**src/rtl/calc_pkg.sv**
```systemverilog
// Shared constants and state encoding for the keypad calculator sequencer.
package calc_pkg;

  localparam int DEFAULT_MAX_DIGITS  = 3;
  localparam int DEFAULT_ALU_TIMEOUT = 15;

  localparam logic [3:0] KEY_ADD       = 4'hA;
  localparam logic [3:0] KEY_SUB       = 4'hB;
  localparam logic [3:0] KEY_SIGN      = 4'hC;
  localparam logic [3:0] KEY_CLR_ENTRY = 4'hD;
  localparam logic [3:0] KEY_CLR_ALL   = 4'hE;
  localparam logic [3:0] KEY_EQ        = 4'hF;

  localparam logic [3:0] SIGN_POS = 4'h0;
  localparam logic [3:0] SIGN_NEG = 4'h1;

  localparam logic [7:0] ERR_VALUE = 8'h80;

  typedef enum logic [2:0] {
    ST_ENTER_A = 3'd0,
    ST_OP_WAIT = 3'd1,
    ST_ENTER_B = 3'd2,
    ST_EXEC    = 3'd3,
    ST_SHOW    = 3'd4,
    ST_ERROR   = 3'd5
  } calc_state_t;

  function automatic logic is_digit(input logic [3:0] key);
    return (key <= 4'd9);
  endfunction

endpackage

```
**src/rtl/calc_sequencer_if.sv**
```systemverilog
// Start/done handshake and operand bus between the sequencer and the external ALU.
interface calc_sequencer_if;
  logic [7:0] op_a;
  logic [7:0] op_b;
  logic       alu_sub;
  logic       alu_start;
  logic       alu_done;
  logic [7:0] alu_result;
  logic       alu_ovf;

  modport master (
    output op_a, op_b, alu_sub, alu_start,
    input  alu_done, alu_result, alu_ovf
  );

  modport slave (
    input  op_a, op_b, alu_sub, alu_start,
    output alu_done, alu_result, alu_ovf
  );
endinterface

```
**src/rtl/calc_sequencer_bcd_entry.sv**
```systemverilog
// bcd_entry_reg: signed BCD operand being typed, with digit limit, sign toggle and clear.
module bcd_entry_reg
  import calc_pkg::*;
#(
  parameter int MAX_DIGITS = DEFAULT_MAX_DIGITS
) (
  input  logic        clock,
  input  logic        reset,
  input  logic        shift_digit,
  input  logic        load_digit,
  input  logic        toggle_sign,
  input  logic        clear_entry,
  input  logic [3:0]  digit,
  output logic [15:0] bcd_out
);

  logic [1:0] count;

  // A load starts a fresh operand with one digit; leading zeros still use up a digit slot.
  always_ff @(posedge clock or negedge reset) begin
    if (!reset) begin
      bcd_out <= '0;
      count   <= '0;
    end else if (clear_entry) begin
      bcd_out <= '0;
      count   <= '0;
    end else if (load_digit) begin
      bcd_out <= {SIGN_POS, 8'h00, digit};
      count   <= 2'd1;
    end else if (shift_digit) begin
      if (count < 2'(MAX_DIGITS)) begin
        bcd_out[11:0] <= {bcd_out[7:0], digit};
        count         <= count + 2'd1;
      end
    end else if (toggle_sign) begin
      bcd_out[15:12] <= (bcd_out[15:12] == SIGN_NEG) ? SIGN_POS : SIGN_NEG;
    end
  end

endmodule

```
**src/rtl/calc_sequencer.sv**
```systemverilog
// Keypad calculator control FSM: operand entry, one ALU add/sub, result hold.
// Define CALC_CHAIN_EN to let A/B in SHOW chain the held result into a new operation.
module calc_sequencer
  import calc_pkg::*;
#(
  parameter int MAX_DIGITS  = DEFAULT_MAX_DIGITS,
  parameter int ALU_TIMEOUT = DEFAULT_ALU_TIMEOUT
) (
  input  logic             clock,
  input  logic             reset,
  input  logic             key_valid,
  input  logic [3:0]       key_code,
  output logic [15:0]      bcd_out,
  input  logic [7:0]       bin_in,
  input  logic             bin_invalid,
  calc_sequencer_if.master alu,
  output logic [7:0]       result,
  output logic [2:0]       state_o,
  output logic             error
);

  localparam int TW = $clog2(ALU_TIMEOUT + 1);

  calc_state_t   state;
  logic [7:0]    result_q;
  logic [TW-1:0] timer;
  logic          key_digit;
  logic          key_op;
  logic          shift_digit;
  logic          load_digit;
  logic          toggle_sign;
  logic          clear_entry;

  assign key_digit = is_digit(key_code);
  assign key_op    = (key_code == KEY_ADD) || (key_code == KEY_SUB);
  assign state_o   = state;

  always_comb begin
    shift_digit = 1'b0;
    load_digit  = 1'b0;
    toggle_sign = 1'b0;
    clear_entry = 1'b0;
    if (key_valid) begin
      if (key_code == KEY_CLR_ALL) begin
        clear_entry = 1'b1;
      end else begin
        case (state)
          ST_ENTER_A, ST_ENTER_B: begin
            if (key_digit)                           shift_digit = 1'b1;
            else if (key_code == KEY_SIGN)           toggle_sign = 1'b1;
            else if (key_code == KEY_CLR_ENTRY)      clear_entry = 1'b1;
            else if (state == ST_ENTER_A && key_op)  clear_entry = 1'b1;
          end
          ST_OP_WAIT: begin
            if (key_digit) load_digit = 1'b1;
          end
          ST_SHOW: begin
            if (key_digit) load_digit = 1'b1;
`ifdef CALC_CHAIN_EN
            else if (key_op) clear_entry = 1'b1;
`endif
          end
          default: ;
        endcase
      end
    end
  end

  bcd_entry_reg #(.MAX_DIGITS(MAX_DIGITS)) u_entry (
    .clock       (clock),
    .reset       (reset),
    .shift_digit (shift_digit),
    .load_digit  (load_digit),
    .toggle_sign (toggle_sign),
    .clear_entry (clear_entry),
    .digit       (key_code),
    .bcd_out     (bcd_out)
  );

  // E overrides everything, including an alu_done in the same cycle.
  always_ff @(posedge clock or negedge reset) begin
    if (!reset) begin
      state         <= ST_ENTER_A;
      alu.op_a      <= '0;
      alu.op_b      <= '0;
      alu.alu_sub   <= 1'b0;
      alu.alu_start <= 1'b0;
      result_q      <= '0;
      error         <= 1'b0;
      timer         <= '0;
    end else begin
      alu.alu_start <= 1'b0;
      if (key_valid && key_code == KEY_CLR_ALL) begin
        state       <= ST_ENTER_A;
        alu.op_a    <= '0;
        alu.op_b    <= '0;
        alu.alu_sub <= 1'b0;
        result_q    <= '0;
        error       <= 1'b0;
        timer       <= '0;
      end else begin
        case (state)
          ST_ENTER_A: begin
            if (key_valid && key_op) begin
              if (bin_invalid) begin
                state <= ST_ERROR;
                error <= 1'b1;
              end else begin
                alu.op_a    <= bin_in;
                alu.alu_sub <= (key_code == KEY_SUB);
                state       <= ST_OP_WAIT;
              end
            end
          end
          ST_OP_WAIT: begin
            if (key_valid) begin
              if (key_digit)   state       <= ST_ENTER_B;
              else if (key_op) alu.alu_sub <= (key_code == KEY_SUB);
            end
          end
          ST_ENTER_B: begin
            if (key_valid && key_code == KEY_EQ) begin
              if (bin_invalid) begin
                state <= ST_ERROR;
                error <= 1'b1;
              end else begin
                alu.op_b      <= bin_in;
                alu.alu_start <= 1'b1;
                timer         <= '0;
                state         <= ST_EXEC;
              end
            end
          end
          // Timer counts the cycles since alu_start; the last allowed done cycle is ALU_TIMEOUT-1.
          ST_EXEC: begin
            if (alu.alu_done) begin
              result_q <= alu.alu_result;
              if (alu.alu_ovf) begin
                state <= ST_ERROR;
                error <= 1'b1;
              end else begin
                state <= ST_SHOW;
              end
            end else if (timer == TW'(ALU_TIMEOUT - 1)) begin
              state <= ST_ERROR;
              error <= 1'b1;
            end else begin
              timer <= timer + 1'b1;
            end
          end
          ST_SHOW: begin
            if (key_valid) begin
              if (key_digit) begin
                state <= ST_ENTER_A;
              end
`ifdef CALC_CHAIN_EN
              else if (key_op) begin
                alu.op_a    <= result_q;
                alu.alu_sub <= (key_code == KEY_SUB);
                state       <= ST_OP_WAIT;
              end
`endif
            end
          end
          ST_ERROR: ;
          default: begin
            state <= ST_ENTER_A;
            error <= 1'b0;
          end
        endcase
      end
    end
  end

  // While typing, the display follows the live conversion of the operand.
  always_comb begin
    case (state)
      ST_ENTER_A, ST_ENTER_B: result = bin_in;
      ST_ERROR:               result = ERR_VALUE;
      default:                result = result_q;
    endcase
  end

endmodule

```
**src/flat_wrapper.sv**
```systemverilog
// flat-port wrapper written by rule: the top's interface ports become plain ports
module calc_sequencer_flat import calc_pkg::*;
#(
  parameter int MAX_DIGITS  = DEFAULT_MAX_DIGITS,
  parameter int ALU_TIMEOUT = DEFAULT_ALU_TIMEOUT
)
  (clock, reset, key_valid, key_code, bcd_out, bin_in, bin_invalid, result, state_o, error, alu_op_a, alu_op_b, alu_alu_sub, alu_alu_start, alu_alu_done, alu_alu_result, alu_alu_ovf);
  calc_sequencer_if alu_i ();
  input  logic clock;
  input  logic reset;
  input  logic key_valid;
  input  logic [3:0] key_code;
  output logic [15:0] bcd_out;
  input  logic [7:0] bin_in;
  input  logic bin_invalid;
  output logic [7:0] result;
  output logic [2:0] state_o;
  output logic error;
  output wire logic [$bits(alu_i.op_a)-1:0] alu_op_a;
  output wire logic [$bits(alu_i.op_b)-1:0] alu_op_b;
  output wire logic [$bits(alu_i.alu_sub)-1:0] alu_alu_sub;
  output wire logic [$bits(alu_i.alu_start)-1:0] alu_alu_start;
  input wire logic [$bits(alu_i.alu_done)-1:0] alu_alu_done;
  input wire logic [$bits(alu_i.alu_result)-1:0] alu_alu_result;
  input wire logic [$bits(alu_i.alu_ovf)-1:0] alu_alu_ovf;
  assign alu_op_a = alu_i.op_a;
  assign alu_op_b = alu_i.op_b;
  assign alu_alu_sub = alu_i.alu_sub;
  assign alu_alu_start = alu_i.alu_start;
  assign alu_i.alu_done = alu_alu_done;
  assign alu_i.alu_result = alu_alu_result;
  assign alu_i.alu_ovf = alu_alu_ovf;
  calc_sequencer #(.MAX_DIGITS(MAX_DIGITS), .ALU_TIMEOUT(ALU_TIMEOUT)) u_core (.clock(clock), .reset(reset), .key_valid(key_valid), .key_code(key_code), .bcd_out(bcd_out), .bin_in(bin_in), .bin_invalid(bin_invalid), .alu(alu_i), .result(result), .state_o(state_o), .error(error));
endmodule
```
**config.mk**
```make
export PLATFORM = ihp-sg13g2
export DESIGN_NAME = calc_sequencer_flat
export DESIGN_NICKNAME = d
export VERILOG_FILES = /design/src/rtl/calc_pkg.sv /design/src/rtl/calc_sequencer_if.sv /design/src/rtl/calc_sequencer_bcd_entry.sv /design/src/rtl/calc_sequencer.sv /design/src/flat_wrapper.sv
export SDC_FILE = /design/constraint.sdc
export NUM_CORES = 1
export LEC_CHECK = 0
export ABC_AREA = 0
export BUFFER_PORTS_ARGS = -buffer_cell sg13g2_buf_2
export CORE_MARGIN = 20
export CORE_UTILIZATION = 30
export DETAILED_ROUTE_END_ITERATION = 16
export GPL_TIMING_DRIVEN = 0
export PLACE_DENSITY = 0.63
export REMOVE_ABC_BUFFERS = 1
export SYNTH_ARGS = -nofsm -noshare
export SYNTH_HDL_FRONTEND = slang
export SYNTH_SLANG_ARGS = --single-unit
```
**constraint.sdc**
```tcl
create_clock -name clock -period 1.15 [get_ports clock]
set_input_delay 0.1725 -clock clock [delete_from_list [all_inputs] [get_ports clock]]
set_output_delay 0.1725 -clock clock [all_outputs]
set_load 0.05 [all_outputs]
```
Word level (Yosys, flattened, before mapping)
Index checks and enable logic that the tools add are counted.
{"block": "op_classes", "n_addsub": 2, "n_mul": 0, "n_div": 0, "order_cmp": 2, "n_eq_ne": 31, "n_shift": 0, "muxes": 79, "bitwise_logic": 0, "reduce_logical": 29}
{"operator": "$mux 8", "count": 10}
{"operator": "$mux 1", "count": 38}
{"operator": "$mux 3", "count": 11}
{"operator": "$mux 16", "count": 2}
{"operator": "$eq 4x4->1 const B", "count": 7}
{"operator": "$mux 4", "count": 7}
{"operator": "$mux 12", "count": 2}
{"operator": "$pmux 3 s6", "count": 1}
{"operator": "$pmux 8 s2", "count": 1}
{"operator": "$ne 3x2->1 const B", "count": 5}
{"operator": "$reduce_bool 3->1", "count": 5}
{"operator": "$ne 3x1->1 const B", "count": 4}
{"operator": "$ne 3x3->1 const B", "count": 4}
{"operator": "$reduce_bool 2->1", "count": 6}
{"operator": "$reduce_and 5->1", "count": 2}
{"operator": "$mux 2", "count": 4}
{"operator": "$pmux 4 s2", "count": 1}
{"operator": "$reduce_and 8->1", "count": 1}
{"operator": "$eq 3x2->1 const B", "count": 2}
{"operator": "$eq 3x3->1 const B", "count": 2}
{"operator": "$ne 2x1->1 const B", "count": 3}
{"operator": "$reduce_and 2->1", "count": 3}
{"operator": "$reduce_and 3->1", "count": 2}
{"operator": "$reduce_and 6->1", "count": 1}
{"operator": "15 further kinds", "count": 19}
{"block": "totals", "regBits": 52, "latch_bits": 0, "ram_bits": 0, "romBits": 0, "input_bits": 26, "elab_cells": 154, "memories": 0}

Depth between registers and ports, before layout
{"block": "depth", "ltp_word": 12, "ltp_mapped": 9}

Hierarchy
Synthesis repeated with hierarchy kept, for this count alone.
{"block": "unflattened", "cells_unflattened": 311, "area_unflattened_um2": 4777.2}
{"module": "calc_sequencer", "n_inst": 1, "cells_each": 245, "area_each_um2": 3541.6}
{"module": "bcd_entry_reg", "n_inst": 1, "cells_each": 66, "area_each_um2": 1235.6}

Least setup slack after synthesis
OpenSTA, ideal clock, no wires.
{"block": "synth_path", "path_type": "register to output", "start": "register u_core.state[2], in the netlist u_core.state_o[2]", "end": "output port result[0]", "arrival_ns": 1.218, "t_required_ns": 0.978, "path_slack_ns": -0.240, "stages_incl_launch_ff": 7, "path_buffers": 3, "path_cell_list": "dfrbpq_1 > buf_4 > or2_1 > buf_2 > buf_1 > o21ai_1 > nor2_1"}
{"block": "synth_via", "elab_chain_len": 3, "elab_cells_between_ends": 5, "cone_classes": "eq/ne (2); mux (1); reduce/logical (2)"}
{"element": "from (decl)", "line": "calc_sequencer.sv:24", "text": "calc_state_t state;"}
{"element": "from (signal assigned)", "line": "calc_sequencer.sv:83", "text": "state <= ST_ENTER_A;"}
{"element": "from (signal assigned)", "line": "calc_sequencer.sv:94", "text": "state <= ST_ENTER_A;"}
{"element": "from (signal assigned)", "line": "calc_sequencer.sv:106", "text": "state <= ST_ERROR;"}
{"element": "$eq 3x2->1 or $logic_not 3->1 (tied branches)", "line": "calc_sequencer.sv:177", "text": "case (state)"}
{"element": "$reduce_or 2->1", "line": "calc_sequencer.sv:177"}
{"element": "$pmux 8 s2 (*)", "line": "calc_sequencer.sv:177"}
{"element": "to (decl)", "line": "flat_wrapper.sv:16", "text": "output logic [7:0] result;"}
Every way passes the cells marked *; elsewhere a longest branch is shown, timed or not.

Worst setup path after layout
{"block": "layout_path", "start": "register u_core.state[0], in the netlist u_core.state_o[0]", "end": "register u_core.timer[0]"}
{"block": "layout_via", "elab_chain_len": 3, "elab_cells_between_ends": 10, "cone_classes": "eq/ne (6); mux (2); reduce/logical (2)"}
{"element": "$eq 3x2->1", "line": "calc_sequencer.sv:102", "text": "case (state)"}
{"element": "$ne 3x2->1 (no line), or another cell as far along"}
{"element": "$reduce_and 5->1 (no line) or $mux 4 (tied branches)"}
{"element": "to (signal assigned)", "line": "calc_sequencer.sv:148", "text": "timer <= timer + 1'b1;"}
{"element": "to (decl)", "line": "calc_sequencer.sv:26", "text": "logic [TW-1:0] timer;"}
Parallel ways exist; a longest one is shown, timed or not.
A chain may end at the register's enable or synchronous reset.

==> metrics.txt <==
violated checks=negative setup slack; FF/Latch Area=between 0.002 and 0.0025 sq mm; pins over their fanout limit=0; clock slew at the register clock pins of the worst setup and hold paths=about 50 ps; cell count after synthesis=roughly 330; final count of hold timing violations=0; synthesized area per cell=between 10 and 15 sq um; initial antenna violation count=0; grt total ovfl=0; Pwr per Cell Area=1220 mW/mm^2; GRT busiest layer=Metal2; flop2flop setup slack=-130 ps; Metal4 routing resource usage after global routing=0.0485%; drt wl/cell=27.2 um; Antenna diodes=0; wire length of the first global-routing pass=19900 um; destination of the worst register-to-register timing path=u_core.timer[0]; dominant synthesized flop cell=sg13g2_dfrbpq_1; maximum clock insertion buffer count=2; cts-stage hold buffer count=0; leading area contributor after synthesis=sg13g2_dfrbpq_1; number of failing setup endpoints in the final timing report=a little over 40; count of yosys warnings during synthesis=1; total global routing track utilization=6.29%; Die ar.=between 0.02 and 0.03 sq mm; area inside the core boundary=0.0159 sq mm; slew margin rel.=90.0%; number of clock buffers inserted by TritonCTS=9; status=finished with violations; Worst Path Buf+Inv=6; TritonCTS clock tree=done; fill count=998; final slew viol count=0; Core Rows=33; clock tree sinks=49; Max FO, Critical Path=6; grt Metal2 use=around 16%; fraction of the cycle the final worst path needs=112%; pin count of the biggest net entering global routing=9; y dimension of the die=between 150 and 200 um; Least-Margin Pin Slew=roughly 250 ps; clock period minus worst slack=approximately 1300 ps; Clock Skews=8.88 ps; DP HPWL=between 9000 and 10000 um; die width=about 170 um; path category of the worst min-delay check=in2reg; number of vias per cell=5.89; library cells used by synthesis=32; routability congestion estimate from global placement=0.503; Post-route DRC=0; FMAX=780 MHz; total vias in the final route=roughly 2900; cell chosen for the clock root=sg13g2_buf_4; category of the worst setup path launch point=flop; category of the worst setup path capture point=flop; Reg2Reg Launch Point=u_core.state_o[0]; number of top-level design ports=72; instance count along the most critical hold path=3; Pre-Repair DR Iteration Count=5; Synth Cell Area=roughly 0.005 sq mm; top cell type's share of synthesized area=approximately 49%; buffers added on ports=68; post-placement worst setup slack=-770 ps; proportion of synthesized chip area in sequential cells=49.0%; Fin Hold WS=97.7 ps; CP delay by family, top=buffers and inverters; Util after Layout=43.3%; required time worst endpoint=1260 ps; Worst Slack Setup Final=-133 ps; number of global-route vias before repair=2919; CP Cell Sequence=buf_8 -> buf_16 -> buf_1 -> or2_1 -> nor3_2 -> buf_2 -> o21ai_1 -> buf_2 -> buf_1 -> o21ai_1; number of tapcells=0; Total Routed Length=13200 um; startpoint of the tightest hold check path=alu_alu_result[1]; hold endpoint=u_core.result_q[1]; Worst Path Class, Setup=reg2reg; number of DRC markers in iteration 0=142; top cells by area in the synthesized netlist=sg13g2_dfrbpq_1 (49%), sg13g2_nand2_1 (10%), sg13g2_a21oi_1 (8.3%), sg13g2_o21ai_1 (7.8%), sg13g2_nor2_1 (3.0%); Metal3 Use GR=around a tenth; antenna-violating nets left=0; clock latency on the worst-skew pair=250 ps; largest voltage drop on the vdd net=14500 uV; Worst Path Arrival=between 1000 and 1500 ps; unrepaired setup endpoints after global routing=true; fin nets=505; worst r2r path cells=10; fraction of layout cells with a size suffix above 1=34.1%; area grow syn2layout=40.2%; Clock H-tree levels=3; Max stage delay on crit path=200 ps; cell with the largest stage delay on the worst path=sg13g2_dfrbpq_2; max-cap viol count=0; initial cell density of the core=30.9%; static leakage power=604 nW; summed negative setup slack over all endpoints=-3020 ps; synthesized flop and latch total=49; area taken by multi-input logic gates=0.00247 sq mm
==> logic make-up after synthesis <==
| group | share of synthesized area, % |
|---|---|
| and+or+nand+nor | 23.2 |
| AOI/OAI and AO/OA | 18.9 |
| DFF | 49.0 |
| buffers and inverters | 5.14 |
| muxes | 3.00 |
| xor gates and xnor gates | 0.592 |
| other | 0.148 |
==> power breakdown <==
| part | internal, mW | switching [mW] |
|---|---|---|
| logic | 1.80 | 2.43 |
| registers | 3.14 | 0.276 |
| clock network | 0.307 | 0.411 |
| total | 5.25 | 3.12 |
==> tightest hold or removal path: cells and delay by family <==
family,cells,cell delay [ps]
and+or+nand+nor,1,30
buffers and inverters,1,60
AOI/OAI and AO/OA,1,50
==> state kept, by name (all words and copies together), names as in the netlist <==
| signal | cells |
|---|---|
| u_core.error | 1 |
| u_core.u_entry.count | 2 |
| u_core.alu.op_b | 8 |
| u_core.state_o | 3 |
| u_core.alu.alu_sub | 1 |
| u_core.result_q | 8 |
| u_core.u_entry.bcd_out | 13 |
| u_core.alu.op_a | 8 |
| u_core.alu.alu_start | 1 |
| u_core.timer | 4 |
==> what timing repair did <==
action | CTS | global route
resized for setup | 104 | 22
setup buffers | 50 | 11
endpoints found under the setup margin | 63 | 56
pin swaps | 46 | 23
hold endpoints to repair | 0 | 0
cloned | 0 | 0
==> worst max-delay path by stage <==
stage,depth (start not counted),from,slack (ps),endpoint
global placement,6,key_valid,-910,u_core.alu.op_a[1]
detailed placement,10,u_core.state_o[0],-770,u_core.state_o[2]
floorplan,5,u_core.state_o[0],-460,u_core.state_o[0]
CTS,7,u_core.state_o[0],-100,result[1]
global route,7,u_core.state_o[0],-170,result[3]
finish,10,u_core.state_o[0],-130,u_core.timer[0]
==> per-stage QoR <==
step                      cell area [sq um]  power, mW  cells
after floorplan                        4720       5.53    310
after global placement                 5340       6.39    378
after detailed placement               5580       6.55    411
after CTS                              6670       8.23    474
after global routing                   6870       8.81    484
final                                  6870       8.38    484
==> layout make-up <==
type	count	area share, %
Timing Repair Buffer	158	25.3
Clock inverter	7	0.554
Tie cell	3	0.317
Sequential cell	49	35.0
Clock buffer	9	1.90
Multi-Input combinational cell	248	35.9
Inverter	10	1.08
==> routing by layer <==
metal,vias to the layer above,wire [um]
Metal4,0,415
Metal2,1316,6920
Metal1,1463,-
Metal5,-,0
Metal3,73,5840
==> cell usage in the layout, fill, tap and decap left out, types with 2 or more instances in the layout <==
master | netlist | layout
sg13g2_dfrbpq_1 | 49 | 47
sg13g2_mux2_1 | 7 | 6
sg13g2_nand2_1 | 69 | 55
sg13g2_a21o_1 | 6 | 6
sg13g2_nand4_1 | 2 | 2
sg13g2_nor2_1 | 20 | 5
sg13g2_nor2_2 | 1 | 16
sg13g2_buf_2 | 5 | 68
sg13g2_o21ai_1 | 42 | 42
sg13g2_nand2b_1 | 9 | 9
sg13g2_nor2b_1 | 4 | 4
sg13g2_buf_16 | 0 | 2
sg13g2_nand3b_1 | 2 | 2
sg13g2_a21oi_1 | 45 | 32
sg13g2_tielo | 1 | 3
sg13g2_a21oi_2 | 0 | 13
sg13g2_buf_1 | 11 | 59
sg13g2_nand2_2 | 1 | 15
sg13g2_xnor2_1 | 2 | 2
sg13g2_dfrbpq_2 | 0 | 2
sg13g2_a221oi_1 | 2 | 2
sg13g2_or2_1 | 4 | 4
sg13g2_mux2_2 | 1 | 2
sg13g2_nand3_1 | 8 | 8
sg13g2_a22oi_1 | 3 | 3
sg13g2_and2_1 | 8 | 7
sg13g2_nor4_2 | 0 | 2
sg13g2_buf_4 | 3 | 18
sg13g2_nor3_1 | 7 | 4
sg13g2_buf_8 | 1 | 20
sg13g2_inv_1 | 9 | 14
sg13g2_nor3_2 | 0 | 3
==> Yosys cell counts, types with 3 or more instances <==
cell type / count
sg13g2_a21o_1: 6
sg13g2_nor2b_1: 4
sg13g2_o21ai_1: 42
sg13g2_nor3_1: 7
sg13g2_nand3_1: 8
sg13g2_nor2_1: 20
sg13g2_a21oi_1: 45
sg13g2_buf_1: 11
sg13g2_buf_4: 3
sg13g2_and2_1: 8
sg13g2_dfrbpq_1: 49
sg13g2_a22oi_1: 3
sg13g2_or2_1: 4
sg13g2_mux2_1: 7
sg13g2_nand2_1: 69
sg13g2_nand2b_1: 9
sg13g2_buf_2: 5
sg13g2_inv_1: 9
(Power assumes the default switching activity.)
